==> src/rtl/hash_pkg.sv <==
// hash_pkg: shared widths and FSM state encoding for the hash message feeder
package hash_pkg;
  localparam int MSG_W = 8;
  localparam int COUNTER_W = 64;
  localparam int DIGEST_W = 32;
  typedef enum logic [2:0] {IDLE, LOAD, ISSUE, GAP, WAIT_DIGEST} state_t;
endpackage

==> src/rtl/hash_byte_fifo.sv <==
// hash_byte_fifo: synchronous byte FIFO with registered count and full/empty flags
module hash_byte_fifo
  import hash_pkg::*;
#(
  parameter int DEPTH = 16
) (
  input  logic             clk,
  input  logic             rst_n,
  input  logic             push,
  input  logic [MSG_W-1:0] din,
  input  logic             pop,
  output logic [MSG_W-1:0] dout,
  output logic             full,
  output logic             empty
);
  localparam int AW = $clog2(DEPTH);
  logic [MSG_W-1:0] mem [DEPTH];
  logic [AW-1:0] wp, rp;
  logic [AW:0] cnt;
  logic do_push, do_pop;
  assign full = cnt == (AW+1)'(DEPTH);
  assign empty = cnt == '0;
  assign do_push = push && !full;
  assign do_pop = pop && !empty;
  assign dout = mem[rp];
  // storage write, no reset needed since pointers gate visibility
  always_ff @(posedge clk)
    if (rst_n && do_push) mem[wp] <= din;
  // pointers and occupancy; pointers wrap naturally at power-of-two depth
  always_ff @(posedge clk)
    if (!rst_n) begin
      wp <= '0;
      rp <= '0;
      cnt <= '0;
    end else begin
      wp <= wp + AW'(do_push);
      rp <= rp + AW'(do_pop);
      cnt <= cnt + (AW+1)'(do_push) - (AW+1)'(do_pop);
    end
endmodule

==> src/rtl/hash_msg_feeder.sv <==
// hash_msg_feeder: buffers host bytes and paces them into the hash core, returns digest (optional watchdog: HASH_FEEDER_TIMEOUT_EN)
module hash_msg_feeder
  import hash_pkg::*;
#(
  parameter int FIFO_DEPTH = 16,
  parameter int BYTE_GAP = 6,
  parameter int TIMEOUT_CYCLES = 256
) (
  input  logic                 clk,
  input  logic                 rst_n,
  input  logic                 start,
  input  logic [COUNTER_W-1:0] msg_len,
  output logic                 busy,
  input  logic [MSG_W-1:0]     in_byte,
  input  logic                 in_valid,
  output logic                 in_ready,
  output logic [DIGEST_W-1:0]  digest,
  output logic                 digest_valid,
  output logic                 error,
  output logic [MSG_W-1:0]     hash_message,
  output logic                 hash_m_valid,
  output logic [COUNTER_W-1:0] hash_counter,
  input  logic [DIGEST_W-1:0]  hash_digest,
  input  logic                 hash_ready
);
  localparam int GW = $clog2(BYTE_GAP + 1);
  state_t state;
  logic [COUNTER_W-1:0] remaining;
  logic [GW-1:0] gap_cnt;
  logic ready_q, full, empty, pop;
  logic [MSG_W-1:0] fifo_q;
  assign busy = state != IDLE;
  assign in_ready = !full;
  assign pop = state == LOAD && !empty;
  hash_byte_fifo #(.DEPTH(FIFO_DEPTH)) u_fifo (
    .clk   (clk),
    .rst_n (rst_n),
    .push  (in_valid),
    .din   (in_byte),
    .pop   (pop),
    .dout  (fifo_q),
    .full  (full),
    .empty (empty)
  );
`ifdef HASH_FEEDER_TIMEOUT_EN
  localparam int TW = $clog2(TIMEOUT_CYCLES + 1);
  logic [TW-1:0] to_cnt;
  // watchdog counter runs only while waiting for the digest, cleared on entry
  always_ff @(posedge clk)
    if (!rst_n) begin
      to_cnt <= '0;
      error <= 1'b0;
    end else begin
      to_cnt <= state == WAIT_DIGEST ? to_cnt + TW'(1) : '0;
      error <= state == WAIT_DIGEST && !(hash_ready && !ready_q) && to_cnt == TW'(TIMEOUT_CYCLES - 1);
    end
`else
  assign error = 1'b0;
`endif
  // sequencing FSM: ISSUE+GAP span BYTE_GAP-1 cycles, LOAD adds one, so pulses are exactly BYTE_GAP apart
  always_ff @(posedge clk)
    if (!rst_n) begin
      state <= IDLE;
      remaining <= '0;
      gap_cnt <= '0;
      ready_q <= 1'b0;
      digest <= '0;
      digest_valid <= 1'b0;
      hash_message <= '0;
      hash_m_valid <= 1'b0;
      hash_counter <= '0;
    end else begin
      ready_q <= hash_ready;
      hash_m_valid <= 1'b0;
      digest_valid <= 1'b0;
      case (state)
        IDLE: if (start && msg_len != '0) begin
          hash_counter <= msg_len;
          remaining <= msg_len;
          state <= LOAD;
        end
        LOAD: if (!empty) begin
          hash_message <= fifo_q;
          hash_m_valid <= 1'b1;
          state <= ISSUE;
        end
        ISSUE: begin
          gap_cnt <= '0;
          state <= GAP;
        end
        GAP: if (gap_cnt == GW'(BYTE_GAP - 3)) begin
          remaining <= remaining - 1'b1;
          state <= remaining == COUNTER_W'(1) ? WAIT_DIGEST : LOAD;
        end else gap_cnt <= gap_cnt + 1'b1;
        WAIT_DIGEST: if (hash_ready && !ready_q) begin
          digest <= hash_digest;
          digest_valid <= 1'b1;
          hash_counter <= '0;
          state <= IDLE;
        end
`ifdef HASH_FEEDER_TIMEOUT_EN
        else if (to_cnt == TW'(TIMEOUT_CYCLES - 1)) begin
          hash_counter <= '0;
          state <= IDLE;
        end
`endif
        default: state <= IDLE;
      endcase
    end
endmodule

==> config.mk <==
export PLATFORM = ihp-sg13g2
export DESIGN_NAME = hash_msg_feeder
export DESIGN_NICKNAME = d
export VERILOG_FILES = /design/src/rtl/hash_pkg.sv /design/src/rtl/hash_byte_fifo.sv /design/src/rtl/hash_msg_feeder.sv
export SDC_FILE = /design/constraint.sdc
export NUM_CORES = 1
export LEC_CHECK = 0
export BUFFER_PORTS_ARGS = -buffer_cell sg13g2_buf_2
export CAP_MARGIN = 20
export CORE_MARGIN = 24
export CORE_UTILIZATION = 41
export DETAILED_ROUTE_END_ITERATION = 16
export GPL_TIMING_DRIVEN = 0
export SYNTH_ARGS = -nofsm -noshare
export SYNTH_HDL_FRONTEND = slang
export SYNTH_HIERARCHICAL = 1
export SYNTH_SLANG_ARGS = --single-unit
==> constraint.sdc <==
create_clock -name clk -period 1.88 [get_ports clk]
set_input_delay 0.188 -clock clk [delete_from_list [all_inputs] [get_ports clk]]
set_output_delay 0.188 -clock clk [all_outputs]
set_load 0.005 [all_outputs]
==> results.json, run 1 <==
{
  "cts_tree": "done",
  "holdCritPathClass": "in2reg",
  "intPower_mw": 13.9,
  "drv_cap": 0,
  "worstHoldStart": "msg_len[38]",
  "route.detailed.drc": 0,
  "areaGrowthSynthToFinish_pct": 24.2,
  "port_buffers": 206,
  "coreArea_um2": 71400,
  "fin_crit_ps": 1830,
  "fin_hold_ws_ps": 63.0,
  "cp.required_ps": 2060,
  "h-tree-depth": 3,
  "clockRootBuffer": "buf_8",
  "metal2_length_um": 37000,
  "startpoint": "msg_len[45]",
  "grt_max_degree": 9,
  "gp_congestion": 0.546,
  "wirelength_um": 73100,
  "cp-end-kind": "flip-flop",
  "synth_cell_type_count": 44,
  "num_rows": 70,
  "n_antenna_cell": 0,
  "die_area_um2": 101000,
  "p_seq_share_pct": 58.6,
  "clock.fmax_mhz": 547,
  "grt_pass1_vias": 14178,
  "fin_tns_setup_ps": 0,
  "path_class": "in2reg",
  "die_height_um": 318,
  "netlist_instances": 1551,
  "nets": 2350,
  "taps": 0,
  "route.antenna.remaining_nets": 0,
  "dr_total_vias": 13626,
  "yosysSeqAreaShare_pct": 52.1,
  "layout_common_cells": "dfrbpq_1 (318), tiehi (318), buf_2 (263)",
  "grt_pass1_wl_um": 108000,
  "pwr-share-comb_pct": 9.4,
  "setup_viol": 0,
  "path_clk_slew_ps": 30,
  "netSwitchingFraction_pct": 17.9,
  "cts_buffer_depth": 3,
  "drt_iter0_markers": 830,
  "wl_per_cell_um": 32.6,
  "clk_latency_ps": 320,
  "leakage_nw": 2360,
  "synthTopCellsByArea": "dfrbpq_1 (52%), mux2_1 (11%), mux4_1 (4.1%)",
  "yosysTopAreaCellShare_pct": 52.1,
  "drv_fanout": 0,
  "yosysWarnings": 4,
  "pin_count": 218,
  "cts.sinks": 318,
  "numCtsBuffers": 49,
  "worst_slew_pin_slew_ps": 471,
  "dpl.cell_count": 2179,
  "maxSlewViolCount": 0,
  "worst_slack_ps": 52.1,
  "cp_max_fo": 8,
  "maxSlewHeadroom_pct": 81.2,
  "track_usage_pct": 9.24,
  "hold_viol_final": 0,
  "fin_cells": 2240,
  "status": "complete, no violations",
  "wl_metal3_um": 32700,
  "p_switching_mw": 3.03,
  "avgSynthCellArea_um2": 19.3,
  "synth_area_um2": 29900,
  "antenna_found_initial": 0,
  "peakVddDrop_mv": 9.19,
  "fin_worst_skew_ps": 8.91,
  "synth_top_area_cell": "dfrbpq_1",
  "timing.rr.start": "state[2]$_SDFFE_PN0P_",
  "fin_util_pct": 52.1,
  "dp_hpwl_um": 57700,
  "worst-r2r-setup-slack_ps": 70,
  "first_pass_iters": 5,
  "wl_metal4_um": 3120,
  "post-place-ws_ps": -654,
  "vias_per_cell": 6.08,
  "drive_gt1_share_pct": 18.1,
  "die-width_um": 318,
  "clkPwrFrac_pct": 32.0,
  "critical_path.startpoint_type": "input port",
  "arrival_ps": 2000,
  "period_share_pct": 97.2,
  "start_util_pct": 41.9,
  "grt_overflow": 0,
  "power.density_nw_per_um2": 454,
  "synth-seq-cells": 318
}
## cells in the mapped netlist (all sizes together)
cell type	instances
o21ai	101
a221oi	5
nand2	129
mux2	184
nor2b	10
dlygate4sd2	8
nor4	42
dfrbpq	318
a22oi	64
tielo	1
or4	10
tiehi	2
nor3	38
mux4	32
a21o	10
inv	25
or2	13
and4	4
xnor2	5
buf	151
a21oi	127
and2	60
nand2b	11
or3	13
and3	1
nor2	80
nand3	89
nand3b	5
nand4	13
## worst max-delay path, cell delays in order
cell,delay (ps)
buf_2,90
nor4_2,150
nand4_1,260
or4_1,280
buf_1,120
a21o_1,120
buf_4,80
buf_2,110
buf_4,100
buf_4,120
buf_4,100
buf_4,110
a221oi_1,160
## routing by layer
metal	vias up	global-route usage (%)	share of wire, %
Metal3	433	15.0	45
Metal4	24	0.283	4.3
Metal2	6292	22.3	51
Metal1	6877	-	-
Metal5	-	0.0871	0.35
## power groups by stage
stage / Clock, mW / Sequential [mW] / Combinational [mW]
global placement: 0 / 9.96 / 1.44
floorplan: 0 / 9.92 / 0.975
global route: 5.70 / 9.92 / 1.74
CTS: 5.46 / 9.89 / 1.56
finish: 5.41 / 9.90 / 1.58
detailed placement: 0 / 9.97 / 1.54
## metrics by stage
step                      area (um2)  total power, mW
after floorplan                32200             10.9
after global placement         34100             11.4
final                          37200             16.9
after global routing           37200             17.4
after CTS                      37000             16.9
after detailed placement       34800             11.5
## flip-flops by register name, indices dropped and copies added, names as in the netlist, 4 cells and up
register,cells
u_fifo/cnt,5
hash_counter,64
u_fifo/rp,4
digest,32
u_fifo/mem,128
hash_message,8
remaining,64
u_fifo/wp,4
## final cells by class
type                            instances  area (um2)
Sequential cell                       318       15600
Buffer                                157        1790
Fill cell                            3964       34200
Clock buffer                           49        2030
Inverter                               25         140
Multi-Input combinational cell       1046       12500
Timing Repair Buffer                  325        2830
Tie cell                              319        2320
Clock inverter                          1        7.26
## worst paths after layout
| kind | cells after the start | endpoint |
|---|---|---|
| hold reg to reg | 2 | gap_cnt[2]$_SDFFE_PN0P_ |
| setup / recovery | 13 | remaining[0]$_SDFFE_PN0P_ |
| setup reg to reg | 11 | remaining[49]$_SDFFE_PN0P_ |
| hold / removal | 3 | hash_counter[38]$_SDFFE_PN0P_ |
## cell families (layout without fill, tap and decap cells)
kind of cell | after synthesis | after routing | share of synthesized area [%]
other | 3 | 319 | 0.0728
buffers and inverters | 184 | 557 | 6.51
AOI/OAI and AO/OA | 307 | 307 | 9.93
DFF | 318 | 318 | 52.1
and+or+nand+nor | 518 | 518 | 15.9
xor gates and xnor gates | 5 | 5 | 0.243
muxes | 216 | 216 | 15.2
## what timing repair did
action / in CTS / in global routing
setup buffers: 7 / 5
pin swaps: 3 / 8
endpoints found under the setup margin: 85 / 110
gates resized for setup: 22 / 22
hold endpoints to repair: 1 / 0
hold buffers: 1 / 0
No activity file was read; power rests on OpenSTA's default activity.
==> run 2, diff against run 1 <==
CORE_ASPECT_RATIO = 0.7   (was default)
SKIP_LAST_GASP = 1   (was default)
==> run 2 against run 1 <==
Compared with the run above: worst setup slack got worse by 38 ps; utilization barely moved; sequential power barely moved; sequential share of layout area fell by 0.29 points; die area rose by 0.41%; via count rose by 0.16%; power rose by 2.7%; wire length rose by 4.8%; worst hold slack improved by 20 ps.
==> results.json, run 2 (synthesized netlist as in run 1, its figures left out) <==
{
  "rsz0062_at_grt": "true",
  "gp_congestion": 0.536,
  "r2r_cells": 10,
  "n_antenna_cell": 0,
  "numCtsBuffers": 49,
  "start_util_pct": 41.6,
  "dp_hpwl_um": 61600,
  "arrival_ps": 1990,
  "grt_pass1_vias": 14468,
  "cts_buffer_depth": 3,
  "final_design_area_no_fill_um2": 37400,
  "taps": 0,
  "coreArea_um2": 71900,
  "worst-r2r-setup-slack_ps": 70,
  "cp.required_ps": 2010,
  "pin_count": 218,
  "power.density_nw_per_um2": 463,
  "top_register": "u_fifo/mem",
  "vias_per_cell": 6.10,
  "cp_max_fo": 8,
  "clock.fmax_mhz": 536,
  "drv_cap": 0,
  "first_pass_iters": 5,
  "die-width_um": 371,
  "top_usage_layer": "Metal2",
  "antenna_found_initial": 0,
  "setup_viol": 0,
  "top_regs": "u_fifo/mem x128, hash_counter x64, remaining x64",
  "fin_tns_setup_ps": 0,
  "clockRootBuffer": "buf_16",
  "critical_path.startpoint_type": "input port",
  "grt_use_metal4_pct": 0.532,
  "hold_viol_final": 0,
  "h-tree-depth": 3,
  "cts.sinks": 318,
  "die_area_um2": 102000,
  "leakage_nw": 2370,
  "path_clk_slew_ps": 30,
  "grt_max_degree": 9,
  "period_share_pct": 99.3,
  "peakVddDrop_mv": 6.55,
  "maxSlewHeadroom_pct": 78.8,
  "drive_gt1_share_pct": 18.5,
  "holdCritPathClass": "in2reg",
  "wl_per_cell_um": 34.2,
  "fillers": 4025,
  "track_usage_pct": 9.64,
  "route.antenna.remaining_nets": 0,
  "holdPathStages": 2,
  "clk_latency_ps": 270,
  "post-place-ws_ps": -697,
  "worstHoldStart": "hash_ready",
  "worst_slew_pin_slew_ps": 532,
  "gr-usage-metal3_pct": 17.4,
  "grt_pass1_wl_um": 112000,
  "hold_path_end": "ready_q$_SDFF_PN0_",
  "metal2_usage_pct": 20.7,
  "fin_crit_ps": 1870,
  "maxSlewViolCount": 0,
  "drv_fanout": 0,
  "areaGrowthSynthToFinish_pct": 25.1,
  "layout_common_cells": "dfrbpq_1 (318), tiehi (318), buf_2 (262)",
  "largest_reg_flops": 128,
  "ctsHoldBuffers": 0,
  "wirelength_um": 76600,
  "timing.rr.start": "remaining[16]$_SDFFE_PN0P_",
  "die_height_um": 274,
  "worst_slack_ps": 14.0,
  "totalPowerFinal_mw": 17.3,
  "startpoint": "msg_len[27]",
  "cts_tree": "done",
  "reg2reg_to": "remaining[47]$_SDFFE_PN0P_",
  "nets": 2348,
  "placed_cell_area_um2": 34800,
  "status": "complete, no violations",
  "fin_worst_skew_ps": 8.03,
  "route.detailed.drc": 0,
  "cp-end-kind": "flip-flop",
  "dr_total_vias": 13648,
  "path_class": "in2reg",
  "num_rows": 59,
  "grt_overflow": 0,
  "port_buffers": 206,
  "drt_iter0_markers": 917
}
run 2: cell count changes in the layout (fill, tap and decap cells not counted), moves of 2 or more:
cell | previous run | this run
buf_16 | 43 | 52
buf_8 | 24 | 16
nor4_1 | 22 | 17
nor4_2 | 20 | 25
buf_1 | 161 | 158
buf_4 | 31 | 33
run 2: repair_timing:
item,in CTS,in global routing
setup buffers,7,5
gates resized for setup,23,30
cloned,0,0
pin swaps,4,7
setup endpoints to repair,91,99
run 2: layout make-up:
type	count	area (um2)	share of cell area [%]
plain buffers	156	1790	4.78
repair buffers	324	2840	7.60
clock buffers	49	2220	5.94
tie cells	319	2320	6.19
inverters	25	142	0.378
flip-flops and latches	318	15600	41.6
multi-input cells	1046	12500	33.5
clock inverters	1	7.26	0.0194
run 2: worst max-delay path by stage:
| stage | to | slack [ps] | depth (start not counted) |
|---|---|---|---|
| final | remaining[0]$_SDFFE_PN0P_ | 10 | 12 |
| after global routing | u_fifo/cnt[2]$_SDFF_PN0_ | -40 | 13 |
| after CTS | remaining[51]$_SDFFE_PN0P_ | 10 | 12 |
| after detailed placement | remaining[0]$_SDFFE_PN0P_ | -700 | 13 |
| after global placement | hash_counter[12]$_SDFFE_PN0P_ | -170 | 10 |
| after floorplan | u_fifo/cnt[2]$_SDFF_PN0_ | 380 | 11 |
run 2: power breakdown:
group,switching [mW],internal (mW)
clock,2.03,3.80
sequential,0.177,9.73
combinational,0.911,0.693
run 2: critical path, stage by stage:
cell and delay, ps:
buf_2 90, nor4_2 260, nand4_1 190, or4_1 300, a21o_1 140, buf_4 80
buf_2 130, buf_4 110, buf_4 110, buf_4 110, buf_4 120, a221oi_1 160
run 2: per-layer routing:
metal	wire length [um]	vias up
Metal1	-	6888
Metal2	35500	6309
Metal3	37600	424
Metal4	2980	27
Metal5	511	-
run 2: through the flow:
stage | cells | hold slack [ps] | util [%]
4_1_cts | 2235 | 32.4 | 51.8
3_5_place_dp | 2179 | 287 | 48.4
3_3_place_gp | 2073 | 278 | 47.4
2_1_floorplan | 1867 | 263 | -
5_1_grt | 2238 | 23.9 | 52.0
6_report | 2238 | 83.3 | 52.0
==> run 3, diff against run 2 <==
CORE_UTILIZATION = 30   (was 41)
==> run 3 against run 2 <==
Compared with the run above: the run now ends with setup timing unresolved; first-iteration DRC count down 8.3%; power is 0.36% higher; combinational power is essentially flat; flip-flop and latch count did not move; clock power up 0.9%; wire length grew 1.9%; fmax decreased by 1.5%; via count is 0.88% higher; non-clock buffer count grew 5; cell count grew 0.22%; register-to-register slack improved by 20 ps; largest power group unchanged.
==> results.json, run 3 (synthesized netlist as in run 1, its figures left out) <==
{
  "arrival_ps": 2050,
  "clk_latency_ps": 280,
  "start_util_pct": 30.4,
  "gp_congestion": 0.516,
  "metal2_length_um": 40700,
  "die_area_um2": 133000,
  "numCtsBuffers": 49,
  "hold_path_end": "ready_q$_SDFF_PN0_",
  "power.density_nw_per_um2": 465,
  "pin_count": 218,
  "reg2reg_to": "remaining[6]$_SDFFE_PN0P_",
  "fin_crit_ps": 1900,
  "die-width_um": 425,
  "areaGrowthSynthToFinish_pct": 25.1,
  "worst_slew_pin_slew_ps": 473,
  "h-tree-depth": 3,
  "worstHoldStart": "hash_ready",
  "fin_util_pct": 38.0,
  "cts.sinks": 318,
  "wl_metal3_um": 34800,
  "cp_max_fo": 8,
  "largest_reg_flops": 128,
  "timing.rr.start": "state[0]$_SDFFE_PN0P_",
  "path_class": "in2reg",
  "dp_hpwl_um": 62600,
  "status": "complete, but fails checks",
  "taps": 0,
  "drive_gt1_share_pct": 18.3,
  "die_height_um": 312,
  "grt_pass1_wl_um": 114000,
  "cp.required_ps": 2030,
  "r2r_cells": 12,
  "critical_path.startpoint_type": "input port",
  "leakage_nw": 4030,
  "path_clk_slew_ps": 20,
  "post-place-ws_ps": -788,
  "drv_fanout": 0,
  "fin_worst_skew_ps": 13.2,
  "peakVddDrop_mv": 30.1,
  "wirelength_um": 78100,
  "cts_buffer_depth": 3,
  "route.detailed.drc": 0,
  "holdPathStages": 2,
  "vias_per_cell": 6.14,
  "coreArea_um2": 98400,
  "port_buffers": 206,
  "route.antenna.remaining_nets": 0,
  "period_share_pct": 101,
  "grt_pass1_vias": 14482,
  "fin_hold_ws_ps": 75.7,
  "failed_checks": "setup timing",
  "clock.fmax_mhz": 528,
  "holdCritPathClass": "in2reg",
  "n_antenna_cell": 0,
  "drt_iter0_markers": 841,
  "layout_common_cells": "dfrbpq_1 (318), tiehi (318), buf_2 (262)",
  "num_rows": 69,
  "grt_max_degree": 9,
  "fin_tns_setup_ps": -44.4,
  "setup_viol": 5,
  "wl_per_cell_um": 34.8,
  "antenna_found_initial": 0,
  "wl_metal4_um": 2220,
  "worst_slack_ps": -15.1,
  "top_layer": "Metal5",
  "cts_tree": "done",
  "totalPowerFinal_mw": 17.4,
  "rsz0062_at_grt": "true",
  "hold_viol_final": 0,
  "nets": 2353,
  "top_regs": "u_fifo/mem x128, hash_counter x64, remaining x64",
  "grt_overflow": 0,
  "track_usage_pct": 7.46,
  "top_register": "u_fifo/mem",
  "dr_total_vias": 13768,
  "maxSlewHeadroom_pct": 81.1,
  "drv_cap": 0,
  "ctsHoldBuffers": 0,
  "cp-end-kind": "flip-flop",
  "worst-r2r-setup-slack_ps": 90,
  "clockRootBuffer": "buf_16",
  "maxSlewViolCount": 0,
  "first_pass_iters": 5
}
-- run 3: cell types whose count changed in the layout (fill, tap and decap cells not counted) --
cell      change
nand2b_2      +1
inv_2         -1
buf_1         +5
nor4_1        +4
inv_1         +1
nor4_2        -4
nand2b_1      -1
-- run 3: worst max-delay path: stages --
cell     delay [ps]
buf_2            90
nor4_2          320
nand4_1         210
or4_1           280
buf_1           100
and2_1           70
buf_2            90
buf_1           210
buf_1           170
buf_1           180
nand2_1          70
a21oi_1          70
-- run 3: cell type report --
class,count,area [um2]
clock inverters,1,7.26
inverters,25,140
multi-input cells,1046,12500
fillers,6065,61000
flip-flops and latches,318,15600
repair buffers,329,2880
tie cells,319,2320
clock buffers,49,2220
plain buffers,156,1790
-- run 3: timing repair --
| action | CTS | global route |
|---|---|---|
| pin swaps | 8 | 9 |
| setup buffers | 5 | 12 |
| endpoints found under the setup margin | 113 | 90 |
| resized for setup | 24 | 25 |
-- run 3: per-layer routing --
layer   vias to the layer above  track usage (%)
Metal4                       21            0.107
Metal1                     6868                -
Metal3                      370             12.4
Metal5                        -           0.0683
Metal2                     6509             17.8
-- run 3: metrics by stage --
| stage | instance area (um2) | std cells |
|---|---|---|
| 6_report | 37400 | 2243 |
| 3_5_place_dp | 34800 | 2179 |
| 4_1_cts | 37200 | 2231 |
| 5_1_grt | 37400 | 2243 |
| 3_3_place_gp | 34100 | 2073 |
| 2_1_floorplan | 32200 | 1867 |
-- run 3: how the worst max path moves through the flow --
stage	from	to	cells after the start
floorplan	u_fifo/cnt[2]$_SDFF_PN0_	u_fifo/cnt[2]$_SDFF_PN0_	11
global placement	msg_len[29]	hash_counter[12]$_SDFFE_PN0P_	10
detailed placement	msg_len[29]	remaining[0]$_SDFFE_PN0P_	13
CTS	msg_len[26]	remaining[0]$_SDFFE_PN0P_	12
global route	u_fifo/cnt[0]$_SDFF_PN0_	u_fifo/cnt[2]$_SDFF_PN0_	13
finish	msg_len[29]	hash_counter[31]$_SDFFE_PN0P_	12
-- run 3: power by group --
group,switching [mW],internal [mW]
Combinational,0.920,0.694
Clock,2.08,3.80
Sequential,0.176,9.73
Total,3.18,14.2
